## config.mk

```make
export PLATFORM = asap7
export DESIGN_NAME = sd_slv_rdgen
export DESIGN_NICKNAME = d
export VERILOG_FILES = /design/src/rtl/sd_slv_rdgen.sv
export SDC_FILE = /design/constraint.sdc
export NUM_CORES = 1
export LEC_CHECK = 0
export BUFFER_PORTS_ARGS = -buffer_cell BUFx3_ASAP7_75t_R
export CAP_MARGIN = 20
export CORE_MARGIN = 2
export CORE_UTILIZATION = 45
export CORNER = BC
export CTS_BUF_LIST = BUFx8_ASAP7_75t_R
export DETAILED_ROUTE_END_ITERATION = 10
export PLACE_DENSITY = 0.66
export SYNTH_ARGS = -nofsm -noshare
export SYNTH_HDL_FRONTEND = slang
export SYNTH_SLANG_ARGS = --single-unit
export TNS_END_PERCENT = 50
```

## constraint.sdc

```tcl
# times in ps, capacitances in fF
create_clock -name clk -period 495 [get_ports clk]
set_input_delay 99 -clock clk [delete_from_list [all_inputs] [get_ports clk]]
set_output_delay 99 -clock clk [all_outputs]
set_load 1 [all_outputs]
```

## src/rtl/sd_slv_rdgen.sv

```systemverilog
// rtl/sd_slv_rdgen.sv - SD slave read-data block framing sequencer (start/data/CRC/end/gap) with stop handling.
// SD_SLV_RDGEN_8BIT_EN enables 8-bit bus mode; without it bus_width 11 runs as 1-bit.
module sd_slv_rdgen #(
    parameter int AW      = 10,
    parameter int LW      = 10,
    parameter int BCW     = 8,
    parameter int GAP_CYC = 2
) (
    input  logic           clk,
    input  logic           rst,
    input  logic [1:0]     bus_width,
    input  logic           start,
    input  logic [AW-1:0]  start_addr,
    input  logic [LW-1:0]  blk_len,
    input  logic [BCW-1:0] blk_cnt,
    input  logic           stop,
    output logic [AW-1:0]  mem_addr,
    output logic           mem_en,
    output logic [2:0]     lane_sel,
    output logic           start_bit,
    output logic           data_en,
    output logic           crc_shift,
    output logic           end_bit,
    output logic           busy,
    output logic           done,
    output logic [BCW-1:0] blk_idx
);

    localparam int BW = LW + 3;
    localparam int GW = (GAP_CYC > 1) ? $clog2(GAP_CYC) : 1;

    typedef enum logic [2:0] {S_IDLE, S_START, S_DATA, S_CRC, S_END, S_GAP} state_t;
    typedef enum logic [1:0] {M1 = 2'd0, M4 = 2'd1, M8 = 2'd2} mode_t;

    state_t         state_q, state_d;
    mode_t          mode_q, mode_d;
    logic [LW-1:0]  len_q, len_d;
    logic [BCW-1:0] cnt_q, cnt_d;
    logic [BCW-1:0] idx_q, idx_d;
    logic [AW-1:0]  addr_q, addr_d;
    logic [2:0]     lane_q, lane_d;
    logic [BW-1:0]  beat_q, beat_d;
    logic [3:0]     crc_q, crc_d;
    logic [GW-1:0]  gap_q, gap_d;
    logic           pend_q, pend_d;
    logic           start_bit_q, data_en_q, mem_en_q, crc_shift_q, end_bit_q, busy_q, done_q;
    logic           done_d;
    logic [BCW-1:0] idx_inc;

    function automatic mode_t decode_mode(logic [1:0] bw);
        mode_t m;
        m = M1;
        if (bw == 2'b10) m = M4;
`ifdef SD_SLV_RDGEN_8BIT_EN
        if (bw == 2'b11) m = M8;
`endif
        return m;
    endfunction

    function automatic logic [2:0] top_lane(mode_t m);
        logic [2:0] l;
        case (m)
            M4:      l = 3'd1;
`ifdef SD_SLV_RDGEN_8BIT_EN
            M8:      l = 3'd0;
`endif
            default: l = 3'd7;
        endcase
        return l;
    endfunction

    // (len-1) wraps to 2^LW-1 for len==0, so the 2^LW-byte case needs no extra term.
    function automatic logic [BW-1:0] beats_m1(mode_t m, logic [LW-1:0] len);
        logic [LW-1:0] lm1;
        logic [BW-1:0] b;
        lm1 = len - LW'(1);
        case (m)
            M4:      b = BW'({lm1, 1'b1});
`ifdef SD_SLV_RDGEN_8BIT_EN
            M8:      b = BW'(lm1);
`endif
            default: b = {lm1, 3'b111};
        endcase
        return b;
    endfunction

    assign idx_inc = idx_q + BCW'(1);

    always_comb begin
        state_d = state_q;
        mode_d  = mode_q;
        len_d   = len_q;
        cnt_d   = cnt_q;
        idx_d   = idx_q;
        addr_d  = addr_q;
        lane_d  = lane_q;
        beat_d  = beat_q;
        crc_d   = crc_q;
        gap_d   = gap_q;
        pend_d  = pend_q;
        done_d  = 1'b0;
        case (state_q)
            S_IDLE: begin
                if (start) begin
                    state_d = S_START;
                    mode_d  = decode_mode(bus_width);
                    len_d   = blk_len;
                    cnt_d   = blk_cnt;
                    addr_d  = start_addr;
                    idx_d   = '0;
                end
            end
            S_START: begin
                pend_d  = pend_q | stop;
                state_d = S_DATA;
                beat_d  = beats_m1(mode_q, len_q);
                lane_d  = top_lane(mode_q);
            end
            S_DATA: begin
                pend_d = pend_q | stop;
                if (lane_q == 3'd0) begin
                    addr_d = addr_q + AW'(1);
                    lane_d = top_lane(mode_q);
                end else begin
                    lane_d = lane_q - 3'd1;
                end
                if (beat_q == '0) begin
                    state_d = S_CRC;
                    crc_d   = 4'd15;
                end else begin
                    beat_d = beat_q - BW'(1);
                end
            end
            S_CRC: begin
                pend_d = pend_q | stop;
                if (crc_q == 4'd0) state_d = S_END;
                else crc_d = crc_q - 4'd1;
            end
            S_END: begin
                idx_d = idx_inc;
                if (pend_q || stop || (cnt_q != '0 && idx_inc == cnt_q)) begin
                    state_d = S_IDLE;
                    done_d  = 1'b1;
                end else begin
                    state_d = S_GAP;
                    gap_d   = GW'(GAP_CYC - 1);
                end
            end
            S_GAP: begin
                if (stop) begin
                    state_d = S_IDLE;
                    done_d  = 1'b1;
                end else if (gap_q == '0) begin
                    state_d = S_START;
                end else begin
                    gap_d = gap_q - GW'(1);
                end
            end
            default: state_d = S_IDLE;
        endcase
        if (state_d == S_IDLE) pend_d = 1'b0;
    end

    always_ff @(posedge clk or posedge rst) begin
        if (rst) begin
            state_q     <= S_IDLE;
            mode_q      <= M1;
            len_q       <= '0;
            cnt_q       <= '0;
            idx_q       <= '0;
            addr_q      <= '0;
            lane_q      <= '0;
            beat_q      <= '0;
            crc_q       <= '0;
            gap_q       <= '0;
            pend_q      <= 1'b0;
            start_bit_q <= 1'b0;
            data_en_q   <= 1'b0;
            mem_en_q    <= 1'b0;
            crc_shift_q <= 1'b0;
            end_bit_q   <= 1'b0;
            busy_q      <= 1'b0;
            done_q      <= 1'b0;
        end else begin
            state_q     <= state_d;
            mode_q      <= mode_d;
            len_q       <= len_d;
            cnt_q       <= cnt_d;
            idx_q       <= idx_d;
            addr_q      <= addr_d;
            lane_q      <= lane_d;
            beat_q      <= beat_d;
            crc_q       <= crc_d;
            gap_q       <= gap_d;
            pend_q      <= pend_d;
            start_bit_q <= (state_d == S_START);
            data_en_q   <= (state_d == S_DATA);
            mem_en_q    <= (state_d == S_DATA) && (lane_d == top_lane(mode_q));
            crc_shift_q <= (state_d == S_CRC);
            end_bit_q   <= (state_d == S_END);
            busy_q      <= (state_d != S_IDLE);
            done_q      <= done_d;
        end
    end

    assign mem_addr  = addr_q;
    assign lane_sel  = lane_q;
    assign blk_idx   = idx_q;
    assign mem_en    = mem_en_q;
    assign start_bit = start_bit_q;
    assign data_en   = data_en_q;
    assign crc_shift = crc_shift_q;
    assign end_bit   = end_bit_q;
    assign busy      = busy_q;
    assign done      = done_q;

endmodule
```

After elaboration in Yosys (flattened, before gate mapping)

Index checks and enable logic that the tools add are counted.

Register bits after elaboration: 70
Output and inout port bits: 28
Word-level logic and storage cells: 101

$add $sub $neg: 7
Eq/ne operators: 20
Multiplexer cells: 31
Bitwise gates (word level): 1
Reductions and logical operators: 24

Operator list:

| cell                                                                   | number |
|---|---|
| 13-bit 2-to-1 mux                                                      | 2 |
| 13-bit case mux with 2 select lines                                    | 1 |
| 3-bit 2-to-1 mux                                                       | 8 |
| 10-bit 2-to-1 mux                                                      | 2 |
| 10-bit case mux with 2 select lines                                    | 1 |
| 3-bit case mux with 6 select lines                                     | 1 |
| 8-bit case mux with 2 select lines                                     | 1 |
| 2-bit != test (second input constant)                                  | 7 |
| 13-bit logical NOT                                                     | 1 |
| 13-bit by 1-bit subtractor with 13-bit output (second input constant)  | 1 |
| 3-bit by 2-bit equality test with 1-bit output (second input constant) | 4 |
| 2-bit nonzero test                                                     | 6 |
| 10-bit by 1-bit adder with 10-bit output (second input constant)       | 1 |
| 10-bit by 1-bit subtractor with 10-bit output (second input constant)  | 1 |
| 3-bit equality test (second input constant)                            | 3 |
| 3-bit logical NOT                                                      | 3 |
| 3-bit AND reduction                                                    | 3 |
| 8-bit by 1-bit adder with 8-bit output (second input constant)         | 1 |
| 8-bit equality test                                                    | 1 |
| 1-bit 2-to-1 mux                                                       | 8 |
| 4-bit 2-to-1 mux                                                       | 2 |
| 8-bit 2-to-1 mux                                                       | 1 |
| 4-bit case mux with 2 select lines                                     | 1 |
| 8-bit nonzero test                                                     | 1 |
| 16 further kinds                                                       | 22 |

Logic depth before layout (Yosys ltp)

Gate-level depths: netlist (run 1).

Depth in word-level cells: 8
Depth in mapped cells: 9

Worst setup path before layout (run 1)

No wires, ideal clock.

Kind: register to register
From: reg beat_q[0]
To: reg beat_q[1]
Setup time: 16.1 ps
Arrival: 243.6 ps
Setup slack: 235.3 ps
Stages on the path, launching flop included: 9
Clock period less this slack: 259.7 ps
Path through: DFFASRHQNx1 -> AND5x1 -> AND5x1 -> NAND3x1 -> OAI21x1 -> INVx2 -> BUFx3 -> OA21x2 -> OAI22x1

Longest elaborated chain between the ends: 3
Elaborated cells on any way between the ends: 6
Classes of those cells: add/sub (1); eq/ne (1); mux (2); reduce/logical (2)

Ends and longest elaborated chain:

| element                                                                                    | line     | source |
|---|---|---|
| from (decl)                                                                                | 42       | `logic [BW-1:0] beat_q, beat_d;` |
| from (signal assigned)                                                                     | 192      | `beat_q <= beat_d;` |
| 13-bit by 1-bit subtractor with 13-bit output / 13-bit logical NOT (equally long branches) | 131, 127 |  |
| 13-bit 2-to-1 mux / 2-bit != test (equally long branches)                                  | n/a      |  |
| 13-bit case mux with 2 select lines / 2-bit AND reduction (equally long branches)          | n/a      |  |

Parallel ways exist; a longest one is shown, timed or not. The select of a mux whose other input is x is not followed.
A chain may end at the register's enable or synchronous reset.

Worst setup path after layout (run 1)

From: reg state_q[1]
To: reg beat_q[8]

Longest elaborated chain between the ends: 3
Elaborated cells on any way between the ends: 6
Classes of those cells: eq/ne (3); mux (1); reduce/logical (2)

Ends and longest elaborated chain:

| element                                                                                                                 | line | source |
|---|---|---|
| from (decl)                                                                                                             | 35   | `state_t state_q, state_d;` |
| from (signal assigned)                                                                                                  | 185  | `state_q <= state_d;` |
| 3-bit by 2-bit equality test with 1-bit output / 3-bit by 1-bit equality test with 1-bit output (equally long branches) | 102  | `case (state_q)` |
| 2-bit != test (no line) / 2-bit nonzero test (equally long branches)                                                    | n/a  |  |
| 2-bit AND reduction (no line)                                                                                           | n/a  |  |

Parallel ways exist; a longest one is shown, timed or not.

==> results.md, run 1 <==
- Hold Path Class: flip-flop to flip-flop
- Tot Pwr: around 1.3 mW
- Initial core utilization: a little under half
- I/O pins: 62
- WL per Instance: between 1.5 and 2 um
- DRT M2 WL: approximately 500 um
- Post-route ant nets: 0
- Total gr overflow: 0
- Inserted Clock Buffers: 9
- Drt initial violations: 152
- CP startpoint kind: flip-flop
- R2r setup slk: around 180 ps
- CP startpoint: state_q[1]
- Min Tclk post-route: 310 ps
- Most frequent cells in the layout: DFFASRHQNx1, TIEHIx1, BUFx3
- Max Buffers Root-to-Sink: 2
- Yosys warns: 1
- WL M3: between 500 and 600 um
- # DRC: 0
- Worst Skew: roughly 2.4 ps
- M4 wire len: between 100 and 150 um
- Die X: around 16 um
- Beginning of the worst hold path: beat_q[4]
- Largest net degree at the start of global routing: 70
- First-pass GRT wire length: ~2 mm
- Unique masters post-synth: 36
- Sw Ratio: 38.5%
- Clk root buf: BUFx8
- RSZ-0062 raised after global routing: no
- Combinational power share: 51.4%
- Hold Vio Cnt, Final: 0
- Average cell area after synthesis: 0.136 um^2
- Share of layout cells above drive strength 1: a little under a third
- Critical Path AT: ~340 ps
- Cts repair resizes: 0
- Crit path max fanout: 38
- Slew headroom: between 20% and 30%
- Top Metal Used: M5
- Pre-CTS setup slack: ~190 ps
- Cell Int Power: 0.798 mW
- Placed Cells: roughly 640
- CTS tree: built
- NumNets Final: 603
- Setup ws final: 185 ps
- Fmax: between 3000 and 4000 MHz
- Postcts setup bufs: 0
- Final Non-Filler Cells: around 660
- Clk pwr share: 13.6%
- Reg2Reg Launch Point: state_q[1]
- Slew at the pin with the worst max-slew slack: between 200 and 300 ps
- Tot GR Track Use: between 6 and 7%
- Crit. End Element: flip-flop
- Routed WL: 1.23 mm
- Post-DP HPWL: 906 um
- Crit path kind: flip-flop to flip-flop
- Asr flop ratio synth: between 90% and 100%
- Reg-to-reg endpoint: beat_q[8]
- Seq pwr share: between 30% and 40%
- Port Buffers: around 60
- PwrDens: approximately 18000 mW/mm^2
- NetSw: approximately 0.5 mW
- Skew-Pair Late Insertion Delay: between 40 and 50 ps
- Num rows: 42
- Via count: between 4000 and 5000
- Setup TNS: 0 ps
- Hold_buf cts: 0
- H-tree Lvls: 3
- Vias per cell: between 6 and 7
- Die Area: 248 um^2
- Syn Inst Count: 457
- Final period util: 62.7%
- Seq cells post-synth: about 70
- Clk slew on worst S/H paths: ~11 ps
- Antenna Cells: 0
- R2R cell count: 8
- Post-Syn Area: approximately 62 um^2
- CORE AREA: ~130 um^2
- Final Hold Slack: a little under 40 ps
- Critical Path End: beat_q[8]
- Slew Limit Fails: 0
- RD Place Congestion: about 0.55
- CTS sink count: about 70
- Die H: 15.8 um
- Seq/Total Area, Yosys: between 40% and 50%
- Vias in the first global route: between 4000 and 5000
- CP Data Required Time: around 520 ps
- MaxCap Viol Count: 0
- Leak: ~38 nW
- Area grow syn2layout: 17.2%
- Ys flop type: DFFASRHQNx1
- Final setup vio count: 0
- VDD IR max: approximately 4.8 mV
- First drt pass iteration count: 3
- Outcome: finished clean
==> through the flow <==
| step | instance area (um^2) | utilization, % |
|---|---|---|
| floorplan | 65.2 | - |
| global placement | 70.8 | 53.5 |
| detailed placement | 70.8 | 53.5 |
| CTS | 73.0 | 55.2 |
| global route | 73.0 | 55.2 |
| finish | 73.0 | 55.2 |
==> logic make-up after synthesis <==
kind of cell | Yosys count | share of synthesized area (%)
AOI/OAI and AO/OA | 150 | 25.9
and+or+nand+nor | 137 | 20.1
buffers and inverters | 83 | 7.56
DFF | 69 | 42.0
xor gates and xnor gates | 17 | 4.40
other | 1 | 0.0703
==> sequential cells by signal (all words and copies together), names as in the netlist <==
register / cells
len_q: 10
data_en: 1
mem_addr: 10
pend_q: 1
start_bit: 1
done: 1
cnt_q: 8
beat_q: 13
mem_en: 1
busy: 1
gap_q: 1
crc_q: 4
blk_idx: 8
end_bit: 1
mode_q: 1
state_q: 3
lane_sel: 3
crc_shift: 1
==> worst min-delay path by stage <==
stage	endpoint	slack (ps)	depth (start not counted)
detailed placement	beat_q[10]	38	1
finish	beat_q[4]	39	1
global route	beat_q[4]	40	1
floorplan	crc_q[3]	36	1
CTS	beat_q[4]	39	1
global placement	beat_q[4]	39	1
==> routing by layer <==
| metal | vias to the layer above | track usage, % |
|---|---|---|
| M1 | 1720 | - |
| M2 | 2474 | 14.0 |
| M3 | 235 | 11.6 |
| M4 | 32 | 2.39 |
| M5 | 0 | 1.84 |
| M6 | 0 | 0 |
| M7 | - | 0 |
==> Yosys cell counts (2+ instances only) <==
library cell  count  area [um^2]
AOI21x1           6        0.700
AOI22x1           7         1.02
BUFx2            25         1.82
OA211x2           3        0.350
AO21x1           45         3.94
AO221x1           3        0.437
OAI21x1          20         2.33
OR3x1            17         1.49
XOR2x2            6        0.962
DFFASRHQNx1      69         26.2
AND2x2           13         1.14
AND4x1            7        0.714
OAI22x1           5        0.729
OA21x2           51         5.21
OR5x1             2        0.233
NOR2x1            3        0.262
OR4x1             6        0.612
BUFx3             3        0.262
XNOR2x2          10         1.60
OR2x2            17         1.49
NAND2x1          37         3.24
AND5x1            4        0.467
AND3x1           28         2.45
BUFx6f            2        0.292
INVx1            52         2.27
AO22x1            2        0.262
AO32x1            5        0.583
==> power groups by stage <==
stage	logic, mW	clock network, mW	registers, mW
2_1_floorplan	0.625	0	0.413
3_3_place_gp	0.662	0	0.454
3_5_place_dp	0.670	0	0.457
4_1_cts	0.670	0.181	0.453
5_1_grt	0.702	0.187	0.462
6_report	0.667	0.177	0.453
==> area by class of cell <==
class	count	area (um^2)
fillers	730	59.3
multi-input cells	304	31.3
flip-flops and latches	69	26.2
repair buffers	63	5.51
tie cells	69	3.02
well taps	84	2.45
inverters	53	2.35
clock buffers	11	1.92
clock inverters	4	0.204
==> critical path, cell delays in order, from the launching register on <==
cell and delay (ps):
DFFASRHQNx1 59, INVx1 20, AND3x1 16, BUFx3 36, NAND3x1 42, OAI21x1 36, INVx2 43, AO21x1 18
OA21x2 16
(Power assumes the default switching activity.)
==> run 2, diff against run 1 <==
--- a/config.mk
+++ b/config.mk
@@ -5,6 +5,7 @@
 export SDC_FILE = /design/constraint.sdc
 export NUM_CORES = 1
 export LEC_CHECK = 0
+export ABC_AREA = 1
 export BUFFER_PORTS_ARGS = -buffer_cell BUFx3_ASAP7_75t_R
 export CAP_MARGIN = 20
 export CORE_MARGIN = 2
==> constraint.sdc (replaced) <==
# times in ps, capacitances in fF
create_clock -name clk -period 300 [get_ports clk]
set_input_delay 60 -clock clk [delete_from_list [all_inputs] [get_ports clk]]
set_output_delay 60 -clock clk [all_outputs]
set_load 1 [all_outputs]
==> results.md, run 2 <==
- Outcome: finished clean
- Clk slew on worst S/H paths: 12 ps (about the same)
- CTS tree: built
- Area grow syn2layout: 19.9%
- Largest net degree at the start of global routing: 38 (-46%)
- Leak: 37.7 nW (-0.22%)
- Critical Path AT: 312 ps (-24 ps)
- Commonest non-fill, non-tap cell in the layout: INVx1
- CP most frequent cell: OAI21x1
- Crit path max-delay cell type: DFFASRHQNx1
- Yosys warns: 1 (unchanged)
- Crit-path leading delay family: simple AND/OR/NAND/NOR gates
- Average cell area after synthesis: 0.135 um^2 (-1.0%)
- Vias per cell: 6.19 (-8.9%)
- Post-Syn Area: 63.5 um^2 (+2.0%)
- Slew headroom: 61.3% (+40 points)
- Slew Limit Fails: 0 (unchanged)
- Ys flop type: DFFASRHQNx1
- # DRC: 0 (unchanged)
- Setup ws final: 13.4 ps (-171 ps)
- Hold Vio Cnt, Final: 0 (unchanged)
- Max Buffers Root-to-Sink: 2 (unchanged)
- CP startpoint kind: flip-flop
- PwrDens: 30100 mW/mm^2 (+69%)
- Clk pwr share: 13.2% (-0.4 points)
- MaxCap Viol Count: 0 (unchanged)
- Pre-CTS setup slack: 13.3 ps (-177 ps)
- I/O pins: 62 (unchanged)
- Die X: 15.9 um (+0.74%)
- Seq cells post-synth: 69 (unchanged)
- Final Hold Slack: 30.2 ps (-9.21 ps)
- Biggest register: beat_q
- Fmax: 3490 MHz (+8.3%)
- Hold Path Class: input pin to flip-flop
- Slew at the pin with the worst max-slew slack: 124 ps (-129 ps)
- Syn Inst Count: 471 (+3.1%)
- Cell Int Power: 1.31 mW (+64%)
- RD Place Congestion: 0.547 (-0.38%)
- WL per Instance: 1.75 um (-6.7%)
- Port Buffers: 61 (unchanged)
- Post-DP HPWL: 952 um (+5.1%)
- Sw Ratio: 43.0% (+4.5 points)
- Crit path max fanout: 15 (-61%)
- Top Metal Used: M5
- DRT M2 WL: 535 um (+7.2%)
- Seq pwr share: 29.9% (-5.1 points)
- NetSw: 0.984 mW (+97%)
- Antenna Cells: 0 (unchanged)
- Asr flop ratio synth: 100% (unchanged)
- Routed WL: 1.22 mm (-0.89%)
- CP peak stage delay: 60 ps (about the same)
- Die Area: 252 um^2 (+1.5%)
- Sequence of cells on the critical path: BUFx3 -> NOR3x2 -> NAND3x2 -> BUFx3 -> NOR3x1 -> OAI21x1 -> NAND2x1 -> NAND2x1 -> OAI21x1 -> INVx2 -> AOI21x1 -> NAND2x2 -> OAI21x1
- Crit. End Element: flip-flop
- H-tree Lvls: 3 (unchanged)
- Final period util: 95.5% (+33 points)
- Tot GR Track Use: 6.12% (+0.026 points)
- Most frequent cell after synthesis: INVx1
- Die H: 15.9 um (+0.74%)
- Total gr overflow: 0 (unchanged)
- Final setup vio count: 0 (unchanged)
- Largest register FFs: 13 (unchanged)
- Clk root buf: BUFx8
- NumNets Final: 641 (+6.3%)
- First drt pass iteration count: 2 (-1)
- Hold_buf cts: 0 (unchanged)
- CORE AREA: 137 um^2 (+3.8%)
- Crit path kind: flip-flop to flip-flop
- Crit path buf inv count: 3 (unchanged)
- Combinational power share: 56.9% (+5.5 points)
- Vias in the first global route: 4064 (-1.5%)
- RSZ-0062 raised after global routing: no
- Cts repair resizes: 0 (unchanged)
- Unique masters post-synth: 35 (-2.8%)
- First-pass GRT wire length: 2.01 mm (+0.75%)
- Drt initial violations: 115 (-24%)
- Post-route ant nets: 0 (unchanged)
- Min Tclk post-route: 287 ps (-23.9 ps)
- VDD IR max: 8.35 mV (+74%)
- Postcts setup bufs: 0 (unchanged)
- CTS sink count: 69 (unchanged)
- Seq/Total Area, Yosys: 41.2% (-0.82 points)
- Post-synth top area cell: DFFASRHQNx1
- Worst Skew: 2.67 ps (+0.269 ps)
- WL M3: 541 um (-6.6%)
- Initial core utilization: 46.2% (-0.82 points)
- Most frequent cells in the layout: INVx1, BUFx3, DFFASRHQNx1, TIEHIx1, AO21x1
- Commonest cells post-synth: INVx1, DFFASRHQNx1, AO21x1
- Num rows: 43 (+2.4%)
- Via count: 4319 (-3.2%)
- Share of layout cells above drive strength 1: 25.5% (-5.9 points)
- Setup TNS: 0 ps (unchanged)
- Skew-Pair Late Insertion Delay: 41 ps (about the same)
- Post-synth top area share: 41.2% (-0.82 points)
- Synth top area cells: DFFASRHQNx1, OAI21x1, AO21x1
- Inserted Clock Buffers: 9 (unchanged)
- M4 wire len: 117 um (-0.85%)
- CP Data Required Time: 325 ps (-195 ps)
## run 2: final timing paths
check                            startpoint          end  slack (ps)  depth (start not counted)
worst max-delay path             blk_idx[0]    beat_q[1]          13                         13
worst min-delay path             blk_cnt[6]     cnt_q[6]          30                          2
worst max register to register   blk_idx[0]    beat_q[1]          13                         13
worst min register to register  mem_addr[4]  mem_addr[4]          40                          1
max in group asynchronous               rst  mem_addr[5]         183                          3
min in group asynchronous               rst     cnt_q[7]          43                          2
## run 2: routing by layer
layer  GRT usage (%)  vias up
M6                 0        0
M7                 0        -
M2              14.7     2395
M4              2.58       24
M3              11.0      166
M5              1.80        0
M1                 -     1734
## run 2: power groups by stage
stage	sequential [mW]	clock, mW	combinational, mW
after floorplan	0.675	0	1.16
after global placement	0.692	0	1.30
after detailed placement	0.694	0	1.31
after CTS	0.688	0.306	1.31
after global routing	0.698	0.318	1.37
final	0.686	0.302	1.30
## run 2: logic make-up (layout without fill, tap and decap cells)
family | count (synthesis) | after routing | share of synthesized area (%)
buffers and inverters | 103 | 176 | 8.40
other | 1 | 69 | 0.0689
xor gates and xnor gates | 18 | 18 | 4.57
DFF | 69 | 69 | 41.2
and+or+nand+nor | 133 | 133 | 21.3
AOI/OAI and AO/OA | 147 | 147 | 24.5
## run 2: worst reg2reg max path, stage by stage, from the launching register on
cell	delay, ps
DFFASRHQNx1	60
BUFx3	25
NOR3x2	14
NAND3x2	10
BUFx3	20
NOR3x1	14
OAI21x1	10
NAND2x1	12
NAND2x1	8
OAI21x1	19
INVx2	9
AOI21x1	20
NAND2x2	30
OAI21x1	22
## run 2: stage by stage
step | std cells | utilization (%) | power [mW] | instance area, um^2
floorplan | 539 | - | 1.84 | 66.5
global placement | 682 | 53.8 | 1.99 | 73.9
detailed placement | 682 | 53.8 | 2.00 | 73.9
CTS | 698 | 55.5 | 2.30 | 76.1
global route | 698 | 55.5 | 2.39 | 76.1
finish | 698 | 55.5 | 2.29 | 76.1
## run 2: layout make-up
type / count / area, um^2
Multi-Input combinational cell: 298 / 32.0
Inverter: 89 / 4.05
Clock buffer: 11 / 1.92
Sequential cell: 69 / 26.2
Fill cell: 781 / 61.2
Clock inverter: 5 / 0.306
Tap cell: 86 / 2.51
Tie cell: 69 / 3.02
Timing Repair Buffer: 71 / 6.21
==> run 3, diff against run 2 <==
--- a/config.mk
+++ b/config.mk
@@ -13,7 +13,8 @@
 export CORNER = BC
 export CTS_BUF_LIST = BUFx8_ASAP7_75t_R
 export DETAILED_ROUTE_END_ITERATION = 10
-export PLACE_DENSITY = 0.66
+export PLACE_DENSITY_LB_ADDON = 0.25
+export SETUP_SLACK_MARGIN = 40.0
 export SYNTH_ARGS = -nofsm -noshare
 export SYNTH_HDL_FRONTEND = slang
 export SYNTH_SLANG_ARGS = --single-unit
==> results.md, run 3 (synthesis gave the netlist of run 2 again) <==
- WL per Instance: 1.76 um (+0.44%)
- Most frequent cells in the layout: BUFx3, INVx1, DFFASRHQNx1, TIEHIx1, AO21x1
- Tot GR Track Use: 6.18% (+0.059 points)
- MaxCap Viol Count: 0 (unchanged)
- Crit path max-delay cell type: DFFASRHQNx1
- CP most frequent cell: OAI21x1
- Slew at the pin with the worst max-slew slack: 140 ps (+15.9 ps)
- CP peak stage delay: 48 ps (-12 ps)
- Inserted Clock Buffers: 9 (unchanged)
- Post-route ant nets: 0 (unchanged)
- # DRC: 0 (unchanged)
- First-pass GRT wire length: 2.02 mm (+0.35%)
- Commonest non-fill, non-tap cell in the layout: BUFx3
- Final Hold Slack: 30.6 ps (+0.390 ps)
- Crit. End Element: flip-flop
- RSZ-0062 raised after global routing: yes
- Tot Pwr: 2.35 mW (+2.5%)
- Setup TNS: 0 ps (unchanged)
- Antenna Cells: 0 (unchanged)
- M4 wire len: 125 um (+6.8%)
- Worst Skew: 2.37 ps (-0.308 ps)
- Vias in the first global route: 4223 (+3.9%)
- PwrDens: 30100 mW/mm^2 (+0.16%)
- Total gr overflow: 0 (unchanged)
- CORE AREA: 137 um^2 (unchanged)
- H-tree Lvls: 3 (unchanged)
- Die H: 15.9 um (unchanged)
- Routed WL: 1.26 mm (+3.0%)
- Min Tclk post-route: 256 ps (-30.7 ps)
- Port Buffers: 61 (unchanged)
- Via count: 4541 (+5.1%)
- NumNets Final: 659 (+2.8%)
- VDD IR max: 8.77 mV (+5.0%)
- Placed Cells: 680 (-0.29%)
- Die X: 15.9 um (unchanged)
- Setup ws final: 44.1 ps (+30.7 ps)
- Share of layout cells above drive strength 1: 27.6% (+2.1 points)
- Initial core utilization: 46.2% (unchanged)
- Num rows: 43 (unchanged)
- Critical Path AT: 282 ps (-30 ps)
- Skew-Pair Late Insertion Delay: 41 ps (about the same)
- Post-DP HPWL: 946 um (-0.64%)
- Pre-CTS setup slack: 9.70 ps (-3.61 ps)
- Slew Limit Fails: 0 (unchanged)
- Clk root buf: BUFx8
- Drt initial violations: 93 (-19%)
- DRT M2 WL: 525 um (-1.9%)
- CP Data Required Time: 326 ps (about the same)
- CTS tree: built
- Outcome: finished clean
- Biggest register: beat_q
- Final setup vio count: 0 (unchanged)
- Die Area: 252 um^2 (unchanged)
- Vias per cell: 6.34 (+2.5%)
- Area grow syn2layout: 22.7%
- Leak: 40.1 nW (+6.5%)
- Final Non-Filler Cells: 716 (+2.6%)
- WL M3: 576 um (+6.5%)
- Largest net degree at the start of global routing: 38 (unchanged)
- Max Buffers Root-to-Sink: 2 (unchanged)
- Largest register FFs: 13 (unchanged)
- Crit path kind: flip-flop to flip-flop
- Sequence of cells on the critical path: BUFx3 -> NOR3x2 -> NAND3x2 -> BUFx3 -> NOR3x1 -> OAI21x1 -> NAND2x1 -> NAND2x1 -> OAI21x1 -> INVx2 -> AOI21x1 -> NAND2x2 -> BUFx4f -> OAI21x1
- I/O pins: 62 (unchanged)
- Fmax: 3910 MHz (+12%)
- RD Place Congestion: 0.548 (+0.27%)
- Final period util: 85.3% (-10 points)
- Slew headroom: 56.4% (-5.0 points)
- Clk slew on worst S/H paths: 12 ps (about the same)
- Hold Path Class: input pin to flip-flop
- Hold Vio Cnt, Final: 0 (unchanged)
- CP startpoint kind: flip-flop
- First drt pass iteration count: 3 (+1)
- CTS sink count: 69 (unchanged)
- Crit path max fanout: 5 (-10)
==> run 3: worst paths after layout <==
check	from	end	slack [ps]	depth (start not counted)
worst max-delay path	blk_idx[2]	beat_q[1]	44	14
max in group asynchronous	rst	data_en	175	3
worst max register to register	blk_idx[2]	beat_q[1]	44	14
worst min register to register	mem_addr[4]	mem_addr[4]	40	1
min in group asynchronous	rst	len_q[6]	41	2
worst min-delay path	blk_len[7]	len_q[7]	31	2
==> run 3: worst max-delay path, delay by kind of cell, from the launching register on <==
kind	cells	cell delay [ps]
simple gates	6	71
flops	1	48
compound gates	4	51
buf+inv	4	67
==> run 3: per-layer routing <==
| layer | part of all wire (%) | vias up | track usage (%) |
|---|---|---|---|
| M1 | - | 1771 | - |
| M2 | 42 | 2528 | 14.6 |
| M3 | 46 | 214 | 11.1 |
| M4 | 9.9 | 28 | 2.59 |
| M5 | 2.4 | 0 | 2.12 |
| M6 | 0 | 0 | 0 |
| M7 | 0 | - | 0 |
==> run 3: layout make-up <==
class	count	area, um^2
fillers	747	59.4
clock inverters	6	0.350
inverters	89	4.05
flip-flops and latches	69	26.2
multi-input cells	298	32.0
repair buffers	89	8.05
clock buffers	10	1.75
tie cells	69	3.02
well taps	86	2.51
==> run 3: report_power, final <==
| part | internal (mW) | switching, mW | leakage, nW | total [mW] |
|---|---|---|---|---|
| registers | 0.536 | 0.156 | 7.79 | 0.692 |
| clock network | 0.157 | 0.130 | 1.72 | 0.286 |
| logic | 0.652 | 0.716 | 30.6 | 1.37 |
| total | 1.34 | 1.00 | 40.1 | 2.35 |
==> run 3: per-stage QoR <==
stage	util, %	area, um^2
after floorplan	-	66.5
after global placement	53.7	73.7
after detailed placement	53.7	73.7
after CTS	55.9	76.8
after global routing	56.7	77.9
final	56.7	77.9
==> run 3: what timing repair did <==
action,in CTS,in global routing
endpoints found under the setup margin,17,17
pin swaps,2,6
resized for setup,0,3
setup buffers,8,11
gates cloned,0,1
hold buffers,0,0
endpoints found under the hold margin,0,0
